===== src/rtl/pipe_pkg.sv =====
`default_nettype none
// +----------------------------------------------------------------------+
// | pipe_pkg : shared types and constants for the elastic pipeline stage |
// | Revision : 1.0                                                       |
// +----------------------------------------------------------------------+
package pipe_pkg;

   localparam int DATA_W = 32;

   // Encoding doubles as the occupancy count.
   typedef enum logic [1:0] {
      ST_EMPTY = 2'd0,
      ST_BUSY  = 2'd1,
      ST_FULL  = 2'd2
   } state_t;

endpackage
`default_nettype wire


===== src/rtl/pipe_skid_reg.sv =====
`default_nettype none
// +----------------------------------------------------------------------+
// | pipe_skid_reg : valid/ready pipeline register with one-entry skid    |
// |                 buffer; in_ready depends only on registered state    |
// | Revision      : 1.0                                                  |
// +----------------------------------------------------------------------+
module pipe_skid_reg
   import pipe_pkg::*;
#(
   parameter int WIDTH = DATA_W
) (
   input  logic             clk,
   input  logic             reset,
   input  logic             flush,
   input  logic             in_valid,
   output logic             in_ready,
   input  logic [WIDTH-1:0] in_data,
   output logic             out_valid,
   input  logic             out_ready,
   output logic [WIDTH-1:0] out_data,
   output logic [1:0]       count
);

   state_t           r_state;
   logic [WIDTH-1:0] r_main;
   logic [WIDTH-1:0] r_skid;
   logic             w_ia;
   logic             w_oa;

   assign in_ready  = (r_state != ST_FULL);
   assign out_valid = (r_state != ST_EMPTY);
   assign out_data  = r_main;
   assign count     = r_state;

   assign w_ia = in_valid & in_ready;
   assign w_oa = out_valid & out_ready;

   always_ff @(posedge clk or posedge reset) begin
      if (reset) begin
         r_state <= ST_EMPTY;
         r_main  <= '0;
         r_skid  <= '0;
      end else if (flush) begin
         // Flush wins over any transfer; a same-cycle output accept is
         // already consumed downstream, an input accept is dropped.
         r_state <= ST_EMPTY;
         r_main  <= '0;
         r_skid  <= '0;
      end else begin
         case (r_state)
            ST_EMPTY: begin
               if (w_ia) begin
                  r_main  <= in_data;
                  r_state <= ST_BUSY;
               end
            end
            ST_BUSY: begin
               if (w_ia && w_oa) begin
                  r_main <= in_data;
               end else if (w_ia) begin
                  r_skid  <= in_data;
                  r_state <= ST_FULL;
               end else if (w_oa) begin
                  r_state <= ST_EMPTY;
               end
            end
            ST_FULL: begin
               if (w_oa) begin
                  r_main  <= r_skid;
                  r_state <= ST_BUSY;
               end
            end
            default: r_state <= ST_EMPTY;
         endcase
      end
   end

endmodule
`default_nettype wire


===== config.mk =====
export PLATFORM = asap7
export DESIGN_NAME = pipe_skid_reg
export DESIGN_NICKNAME = d
export VERILOG_FILES = /design/src/rtl/pipe_pkg.sv /design/src/rtl/pipe_skid_reg.sv
export SDC_FILE = /design/constraint.sdc
export NUM_CORES = 1
export LEC_CHECK = 0
export CAP_MARGIN = 10
export CORE_ASPECT_RATIO = 0.9
export CORE_MARGIN = 1
export CORE_UTILIZATION = 60
export CORNER = WC
export CTS_BUF_LIST = BUFx16f_ASAP7_75t_R
export CTS_CLUSTER_SIZE = 28
export DETAILED_ROUTE_END_ITERATION = 6
export DONT_BUFFER_PORTS = 1
export PLACE_DENSITY = 0.83
export SYNTH_ARGS = -nofsm -noshare
export SYNTH_HDL_FRONTEND = slang
export SYNTH_SLANG_ARGS = --single-unit
export TNS_END_PERCENT = 50

===== constraint.sdc =====
# times in ps, capacitances in fF
create_clock -name clk -period 470 [get_ports clk]
set_input_delay 0 -clock clk [delete_from_list [all_inputs] [get_ports clk]]
set_output_delay 0 -clock clk [all_outputs]
set_load 1 [all_outputs]

==> results.json, run 1 <==
{
  "start_util": 0.6147,
  "worst-setup-path-type": "flop to flop",
  "die_w_um": 12.38,
  "gp_congestion": 0.5499,
  "cts.path.max_buffers": 2,
  "wl_m2_um": 353,
  "area_growth_pct": 14.33,
  "drt-total-wl_um": 1143,
  "synth-compound-area-share": 0.2993,
  "cp_top_family": "flip-flops",
  "grt-ovfl-total": 0,
  "syn_area_sq_um": 58.20,
  "multi_input_area_sq_um": 23.78,
  "rsz0062_at_grt": "no",
  "max_freq_mhz": 2410,
  "synthSimpleGateAreaFrac": 0.1092,
  "top_layer_used": "M5",
  "maxCapViolCount": 0,
  "fill_cells": 451,
  "port_buffers": 0,
  "post_drt_wl_per_cell_um": 1.877,
  "crit_arrival_ps": 446,
  "wl_m3_um": 578,
  "ys_seq_elements": 66,
  "vias": 4293,
  "fin_cells": 609,
  "die_h_um": 11.34,
  "core_sq_um": 94.68,
  "wl_m4_um": 147,
  "grt_pass1_wl_um": 1866,
  "crit_fanout": 38,
  "synth_cell_types": 16,
  "fin_setup_tns_ps": 0,
  "hpwl_um": 723.6,
  "synth-adder-area-share": 0,
  "drc_errors": 0,
  "crit_chain": "NAND2x2 -> OR3x1 -> BUFx5 -> NAND2x1 -> OA211x2 -> BUFx2",
  "grt_pass1_vias": 3986,
  "drt_iter0_markers": 119,
  "ir_worst_vdd_mv": 2.754,
  "slew_viol_final": 0,
  "h-tree-depth": 3,
  "p_leak_nw": 735.0,
  "violations": "hold timing",
  "syn_avg_cell_area_sq_um": 0.1302,
  "firstDrtPassIters": 4,
  "synthCells": 447,
  "power_density_nw_per_um2": 4843,
  "ff_latch_area_sq_um": 25.02,
  "holdWs_ps": -1.187,
  "drive_gt1_frac": 0.4362,
  "worst_pin_slew_ps": 278.5,
  "ctsResizeCount": 0,
  "period_needed_ps": 414.9,
  "dp.cells": 523,
  "cts_root_buf": "BUFx16f",
  "hold_class": "primary input to asynchronous set/reset pin",
  "cts_sinks": 66,
  "hold_viol": 3,
  "required_ps": 501,
  "grt_max_degree": 66,
  "max_stage_delay_ps": 119,
  "start_kind": "flop",
  "yosysWarnings": 1,
  "power_mw": 0.3223,
  "die_area_sq_um": 140.4,
  "yosys.area.top_type": "DFFASRHQNx1",
  "status": "complete, but fails checks",
  "setup_violations": 0,
  "synth_xor_area_frac": 0,
  "slowest_stage": "DFFASRHQNx1",
  "cts_buffers": 9,
  "skew_ps": 3.506,
  "clk_latency_ps": 63,
  "ys_seq_area_frac": 0.4299,
  "rows": 34,
  "antenna_left": 0,
  "vias_per_cell": 7.049,
  "slew_headroom": 0.1297,
  "clkTransAtPathRegs_ps": 14,
  "crit_path_end_kind": "flop",
  "cts_tree": "done",
  "num-nets-final": 576,
  "path_buf_inv": 2,
  "boundaryPins": 73,
  "fin_crit_sh": 0.8828,
  "synthTopCellsByArea": "DFFASRHQNx1, OA211x2, OA21x2",
  "synth_comb_area_leader": "compound AO/OA/AOI/OAI gates",
  "grt_util_all_layers": 0.1035,
  "synth_top_area_frac": 0.4299,
  "diodes": 0
}
sequential cells by signal, indices dropped and copies added, names as in the netlist:
signal / count
r_skid: 32
count: 2
out_data: 32
cell type report:
class	instances	area share
Tap cell	68	0.02980
Multi-Input combinational cell	238	0.3574
Clock inverter	4	0.003067
Tie cell	66	0.04338
Timing Repair Buffer	89	0.1004
Clock buffer	9	0.04338
Sequential cell	66	0.3760
Inverter	69	0.04667
where the power goes:
part / internal [mW] / total [mW] / switching [mW]
combinational: 0.0285 / 0.0635 / 0.0345
sequential: 0.0974 / 0.102 / 0.00400
clock: 0.104 / 0.157 / 0.0535
total: 0.230 / 0.322 / 0.0920
worst paths after layout:
check / from / endpoint / slack [ps] / cells after the start
max: count[1] / r_skid[9] / 55 / 6
max reg2reg: count[1] / r_skid[9] / 55 / 6
min in group clk: in_data[18] / r_skid[18] / 16 / 3
min: reset / r_skid[24] / -1 / 2
max in group asynchronous: reset / r_skid[10] / 322 / 3
min reg2reg: out_data[27] / out_data[27] / 157 / 3
what timing repair did:
item / CTS / global route
hold buffers: 73 / 0
hold endpoints to repair: 122 / 0
setup buffers: 0 / 0
routing by layer:
layer,vias up,GRT usage
M7,-,0
M6,0,0
M5,0,0.04081
M4,90,0.03405
M3,347,0.2164
M2,2275,0.2160
M1,1581,-
synthesized netlist by cell type:
cell         count
INVx1           69
OAI21x1          2
OA21x2          67
BUFx6f           4
OA211x2         64
TIEHIx1          1
DFFASRHQNx1     66
AO21x1          33
BUFx12f          1
BUFx2           31
NAND2x1         35
OR3x1            2
AND3x1          33
NAND2x2          1
NOR2x1           1
BUFx3           37
cell families (layout without fill, tap and decap cells):
kind of cell           Yosys count  in the layout
AND/OR/NAND/NOR                 72             72
flip-flops                      66             66
other                            1             66
AO/OA/AOI/OAI                  166            166
buffers and inverters          142            171
per-stage QoR:
stage | setup slack [ps] | hold WS, ps | cell area (sq um) | utilization
floorplan | 103.6 | -7.394 | 61.05 | -
global placement | 74.27 | -6.909 | 58.13 | 0.6140
detailed placement | 62.00 | -6.560 | 58.13 | 0.6140
CTS | 57.44 | 7.200 | 66.54 | 0.7028
global route | 43.80 | 7.274 | 66.54 | 0.7028
finish | 55.07 | -1.187 | 66.54 | 0.7028
placed cells by master (no fill, tap or decap):
cell type     n
AND3x1       33
AO21x1       33
BUFx16f       9
BUFx2        82
BUFx3         5
BUFx5         1
BUFx6f        1
DFFASRHQNx1  66
INVx1        67
INVx2         4
INVx3         2
NAND2x1      35
NAND2x2       1
NOR2x1        1
OA211x2      64
OA21x2       67
OAI21x1       2
OR3x1         2
TIEHIx1      66
Power figures use the tool's default switching activity.
==> inputs of run 2 (changes only) <==
- CTS_BUF_LIST: BUFx16f_ASAP7_75t_R -> BUFx4_ASAP7_75t_R BUFx8_ASAP7_75t_R
==> run 2 against run 1 <==
Against the previous run: the flow now finishes without violations; sequential share of layout area down 0.66 points; sequential power about the same; critical path depth is 1 higher; clock skew up 1.8 ps; worst hold slack better by 3.5 ps; sequential cell count stayed put; register-to-register slack got worse by 16 ps; largest cell class unchanged; highest routed layer unchanged.
==> results.json, run 2 (synthesized netlist as in run 1, its figures left out) <==
{
  "status": "complete, no violations",
  "wl_m2_um": 359,
  "clk_latency_ps": 87,
  "grt_pass1_vias": 4159,
  "period_needed_ps": 430.9,
  "wl_m3_um": 600,
  "fin_crit_sh": 0.9168,
  "grt-busiest-layer": "M3",
  "num-nets-final": 613,
  "drt_iter0_markers": 111,
  "area_growth_pct": 16.36,
  "worst-setup-path-type": "flop to flop",
  "cts_root_buf": "BUFx4",
  "crit_fanout": 27,
  "drc_errors": 0,
  "h-tree-depth": 3,
  "die_w_um": 12.38,
  "post_drt_wl_per_cell_um": 1.825,
  "postLayoutCellArea_sq_um": 67.72,
  "fin_cells": 646,
  "firstDrtPassIters": 4,
  "boundaryPins": 73,
  "diodes": 0,
  "placed_area_sq_um": 58.13,
  "setup_violations": 0,
  "post-place-ws_ps": 62.00,
  "crit_path_end_kind": "flop",
  "max_freq_mhz": 2321,
  "combPwrFrac": 0.268,
  "cts_buffers": 9,
  "fin_util": 0.7153,
  "drt-total-wl_um": 1179,
  "vias": 4434,
  "slew_viol_final": 0,
  "rows": 34,
  "ir_worst_vdd_mv": 1.721,
  "pwr-share-seq": 0.396,
  "final_cell_mix": "BUFx2, OA21x2, DFFASRHQNx1, TIEHIx1, INVx1",
  "p_sw_frac": 0.3198,
  "antenna_left": 0,
  "maxCapViolCount": 0,
  "holdWs_ps": 2.280,
  "vias_per_cell": 6.864,
  "cts.path.max_buffers": 2,
  "p_leak_nw": 731.6,
  "power.switching_mw": 0.08128,
  "hold_buffers": 108,
  "rsz0062_at_grt": "no",
  "required_ps": 533,
  "core_sq_um": 94.68,
  "crit_arrival_ps": 494,
  "wl_m4_um": 151,
  "grt_pass1_wl_um": 1904,
  "grt_util_all_layers": 0.1044,
  "die_area_sq_um": 140.4,
  "cts_sinks": 66,
  "clkTransAtPathRegs_ps": 32,
  "cts_tree": "done",
  "drive_gt1_frac": 0.4758,
  "slew_headroom": 0.3056,
  "start_kind": "flop",
  "grtUsagem2": 0.2123,
  "fin_setup_tns_ps": 0,
  "hpwl_um": 723.6,
  "power_mw": 0.2542,
  "port_buffers": 0,
  "worst_pin_slew_ps": 222.2,
  "grt.m3_usage": 0.2300,
  "grt-ovfl-total": 0,
  "grt_max_degree": 66,
  "die_h_um": 11.34,
  "layout_commonest_cell": "BUFx2",
  "power_density_nw_per_um2": 3753,
  "cts_setup_buffers": 0,
  "hold_class": "primary input to asynchronous set/reset pin",
  "dp.cells": 523,
  "r2r_start": "count[0]",
  "startpoint": "count[0]",
  "finalWorstSetupSlack_ps": 39.12,
  "skew_ps": 5.334,
  "power.internal_mw": 0.1722,
  "gp_congestion": 0.5499,
  "start_util": 0.6147,
  "hold_viol": 0,
  "use_m4": 0.02915,
  "clock_power_share": 0.336
}
## run 2: cell types whose count changed in the layout (fill, tap and decap cells not counted), sizes merged
cell | previous run | this run
INV | 73 | 69
BUF | 98 | 139
## run 2: layer usage
layer  part of all wire  vias up
M1                    -     1655
M2                 0.30     2351
M3                 0.51      357
M4                 0.13       71
M5                0.058        0
M6                    0        0
M7                    0        -
## run 2: cell type report
type                            count  area [sq um]
Multi-Input combinational cell    238         23.78
Clock buffer                       13         1.473
Sequential cell                    66         25.02
Tie cell                           66         2.887
Fill cell                         439         26.96
Tap cell                           68         1.983
Inverter                           69         3.106
Timing Repair Buffer              126         9.477
## run 2: critical path, cell delays in order (launching register included)
cell and delay, ps:
DFFASRHQNx1 118, BUFx2 95, OR3x1 65, AO21x1 32, OA21x2 28, NOR2x1 15
BUFx2 26, BUFx2 24
## run 2: path summary, 6_finish.rpt
kind | endpoint | slack (ps) | cells past startpoint
max | count[0] | 39 | 7
min | r_skid[11] | 2 | 5
max reg2reg | count[0] | 39 | 7
min reg2reg | out_data[27] | 157 | 3
max in group asynchronous | out_data[6] | 407 | 5
min in group clk | count[1] | 7 | 5
## run 2: power groups by stage
| stage | Combinational, mW | Clock (mW) | Sequential, mW |
|---|---|---|---|
| 5_1_grt | 0.0717 | 0.0895 | 0.101 |
| 3_5_place_dp | 0.0545 | 0 | 0.103 |
| 3_3_place_gp | 0.0536 | 0 | 0.103 |
| 6_report | 0.0681 | 0.0855 | 0.101 |
| 4_1_cts | 0.0672 | 0.0854 | 0.101 |
| 2_1_floorplan | 0.0552 | 0 | 0.102 |
==> inputs of run 3 (changes only) <==
==> constraint.sdc (replaced) <==
# times in ps, capacitances in fF
create_clock -name clk -period 470 [get_ports clk]
set_input_delay 23.5 -clock clk [delete_from_list [all_inputs] [get_ports clk]]
set_output_delay 23.5 -clock clk [all_outputs]
set_load 1 [all_outputs]
==> run 3 against run 2 <==
Against the previous run: fmax rose by 1.9%; via count down 5.6%; largest power group unchanged; cell area fell by 3.4%; utilization shrank 2.5 points; sequential power about the same; clock power increased by 7.0%; register-to-register slack improved by 8 ps; non-clock buffer count is 35 lower; setup slack better by 7.8 ps; wire length fell by 4.4%; power grew 0.66%.
==> results.json, run 3 (synthesized netlist as in run 1, its figures left out) <==
{
  "die_area_sq_um": 140.4,
  "p_sw_frac": 0.3204,
  "rsz0062_at_grt": "no",
  "cts_root_buf": "BUFx4",
  "hold_class": "primary input to asynchronous set/reset pin",
  "cts_setup_buffers": 0,
  "h-tree-depth": 3,
  "diodes": 0,
  "grt_pass1_wl_um": 1840,
  "rows": 34,
  "grt_max_degree": 66,
  "power.switching_mw": 0.08196,
  "fill_cells": 484,
  "status": "complete, no violations",
  "drive_gt1_frac": 0.4451,
  "power.internal_mw": 0.1732,
  "fin_util": 0.6906,
  "reg2reg_slack_ps": 47,
  "fin_setup_tns_ps": 0,
  "port_buffers": 0,
  "boundaryPins": 73,
  "cts_buffers": 9,
  "worst-setup-path-type": "flop to output port",
  "grt-ovfl-total": 0,
  "clkTransAtPathRegs_ps": 32,
  "vias": 4185,
  "worst_pin_slew_ps": 225.3,
  "pwr-share-seq": 0.393,
  "crit_path_end_kind": "output port",
  "hpwl_um": 722,
  "start_util": 0.6147,
  "postLayoutCellArea_sq_um": 65.39,
  "drt-total-wl_um": 1127,
  "layout_commonest_cell": "BUFx2",
  "clock_power_share": 0.358,
  "power_density_nw_per_um2": 3912,
  "post_drt_wl_per_cell_um": 1.836,
  "slew_viol_final": 0,
  "area_growth_pct": 12.35,
  "slew_headroom": 0.2958,
  "ir_worst_vdd_mv": 1.698,
  "drt_iter0_markers": 115,
  "p_leak_nw": 701.7,
  "die_h_um": 11.34,
  "hold_buffers": 75,
  "start_kind": "flop",
  "setup_violations": 0,
  "crit_fanout": 35,
  "cts.path.max_buffers": 2,
  "reg2regPathDepth": 6,
  "placed_area_sq_um": 58.15,
  "drc_errors": 0,
  "r2r-end": "r_skid[13]",
  "die_w_um": 12.38,
  "core_sq_um": 94.68,
  "cts_tree": "done",
  "antenna_left": 0,
  "firstDrtPassIters": 4,
  "crit_arrival_ps": 400,
  "skew_ps": 5.546,
  "grt_util_all_layers": 0.1013,
  "vias_per_cell": 6.816,
  "fin_crit_sh": 0.9001,
  "maxCapViolCount": 0,
  "max_freq_mhz": 2364,
  "power_mw": 0.2558,
  "grt_pass1_vias": 3871,
  "required_ps": 447,
  "combPwrFrac": 0.250,
  "period_needed_ps": 423.1,
  "final_cell_mix": "BUFx2, OA21x2, DFFASRHQNx1, TIEHIx1, INVx1",
  "r2r_start": "count[1]",
  "gp_congestion": 0.5526,
  "hold_viol": 0,
  "cts_sinks": 66,
  "clk_latency_ps": 88,
  "num-nets-final": 578
}
-- run 3: changes by cell type in the layout (fill, tap and decap cells not counted) --
cell	change
BUFx2	-36
BUFx3	+1
BUFx4	+1
BUFx6f	+1
BUFx8	-1
INVx2	+1
INVx3	+1
-- run 3: power by group through the flow --
stage                     logic, mW  registers [mW]  clock network [mW]
after floorplan              0.0552           0.102                   0
after global placement       0.0537           0.103                   0
after detailed placement     0.0544           0.103                   0
after CTS                    0.0636           0.100              0.0917
after global routing         0.0674           0.101              0.0963
final                        0.0639           0.100              0.0915
-- run 3: layout make-up --
cell class                 instances  area [sq um]  area share
tie                               66         2.887     0.04415
sequential                        66         25.02      0.3826
clock inverter                     2        0.1312    0.002007
tap                               68         1.983     0.03032
timing repair buffer              91         6.911      0.1057
multi-input combinational        238         23.78      0.3637
inverter                          69         3.106     0.04749
clock buffer                      14         1.575     0.02408
-- run 3: worst max-delay path by stage --
stage,startpoint,to,slack [ps],depth (start not counted)
final,count[1],count[1],47,2
after global routing,count[1],count[1],33,2
after CTS,count[1],count[1],50,2
after detailed placement,count[1],out_data[4],61,5
after global placement,count[1],out_data[4],74,5
after floorplan,count[1],r_skid[26],104,8
-- run 3: per-stage QoR --
stage                     hold slack [ps]  setup slack, ps  instances
final                               1.937            46.95        614
after CTS                           6.042            49.91        614
after global placement              16.86            74.33        523
after floorplan                     16.11            103.6        512
after detailed placement            16.94            60.82        523
after global routing                4.493            32.51        614
-- run 3: worst max-delay path, stage by stage, from the launching register on --
cell and delay [ps]:
DFFASRHQNx1 131, INVx2 113, BUFx2 64
-- run 3: layer usage --
layer  global-route usage  routed length [um]
M2                 0.2274                 371
M3                 0.2078                 562
M4                0.02886                 141
M5                0.03235                  52
M6                      0                   0
M7                      0                   0
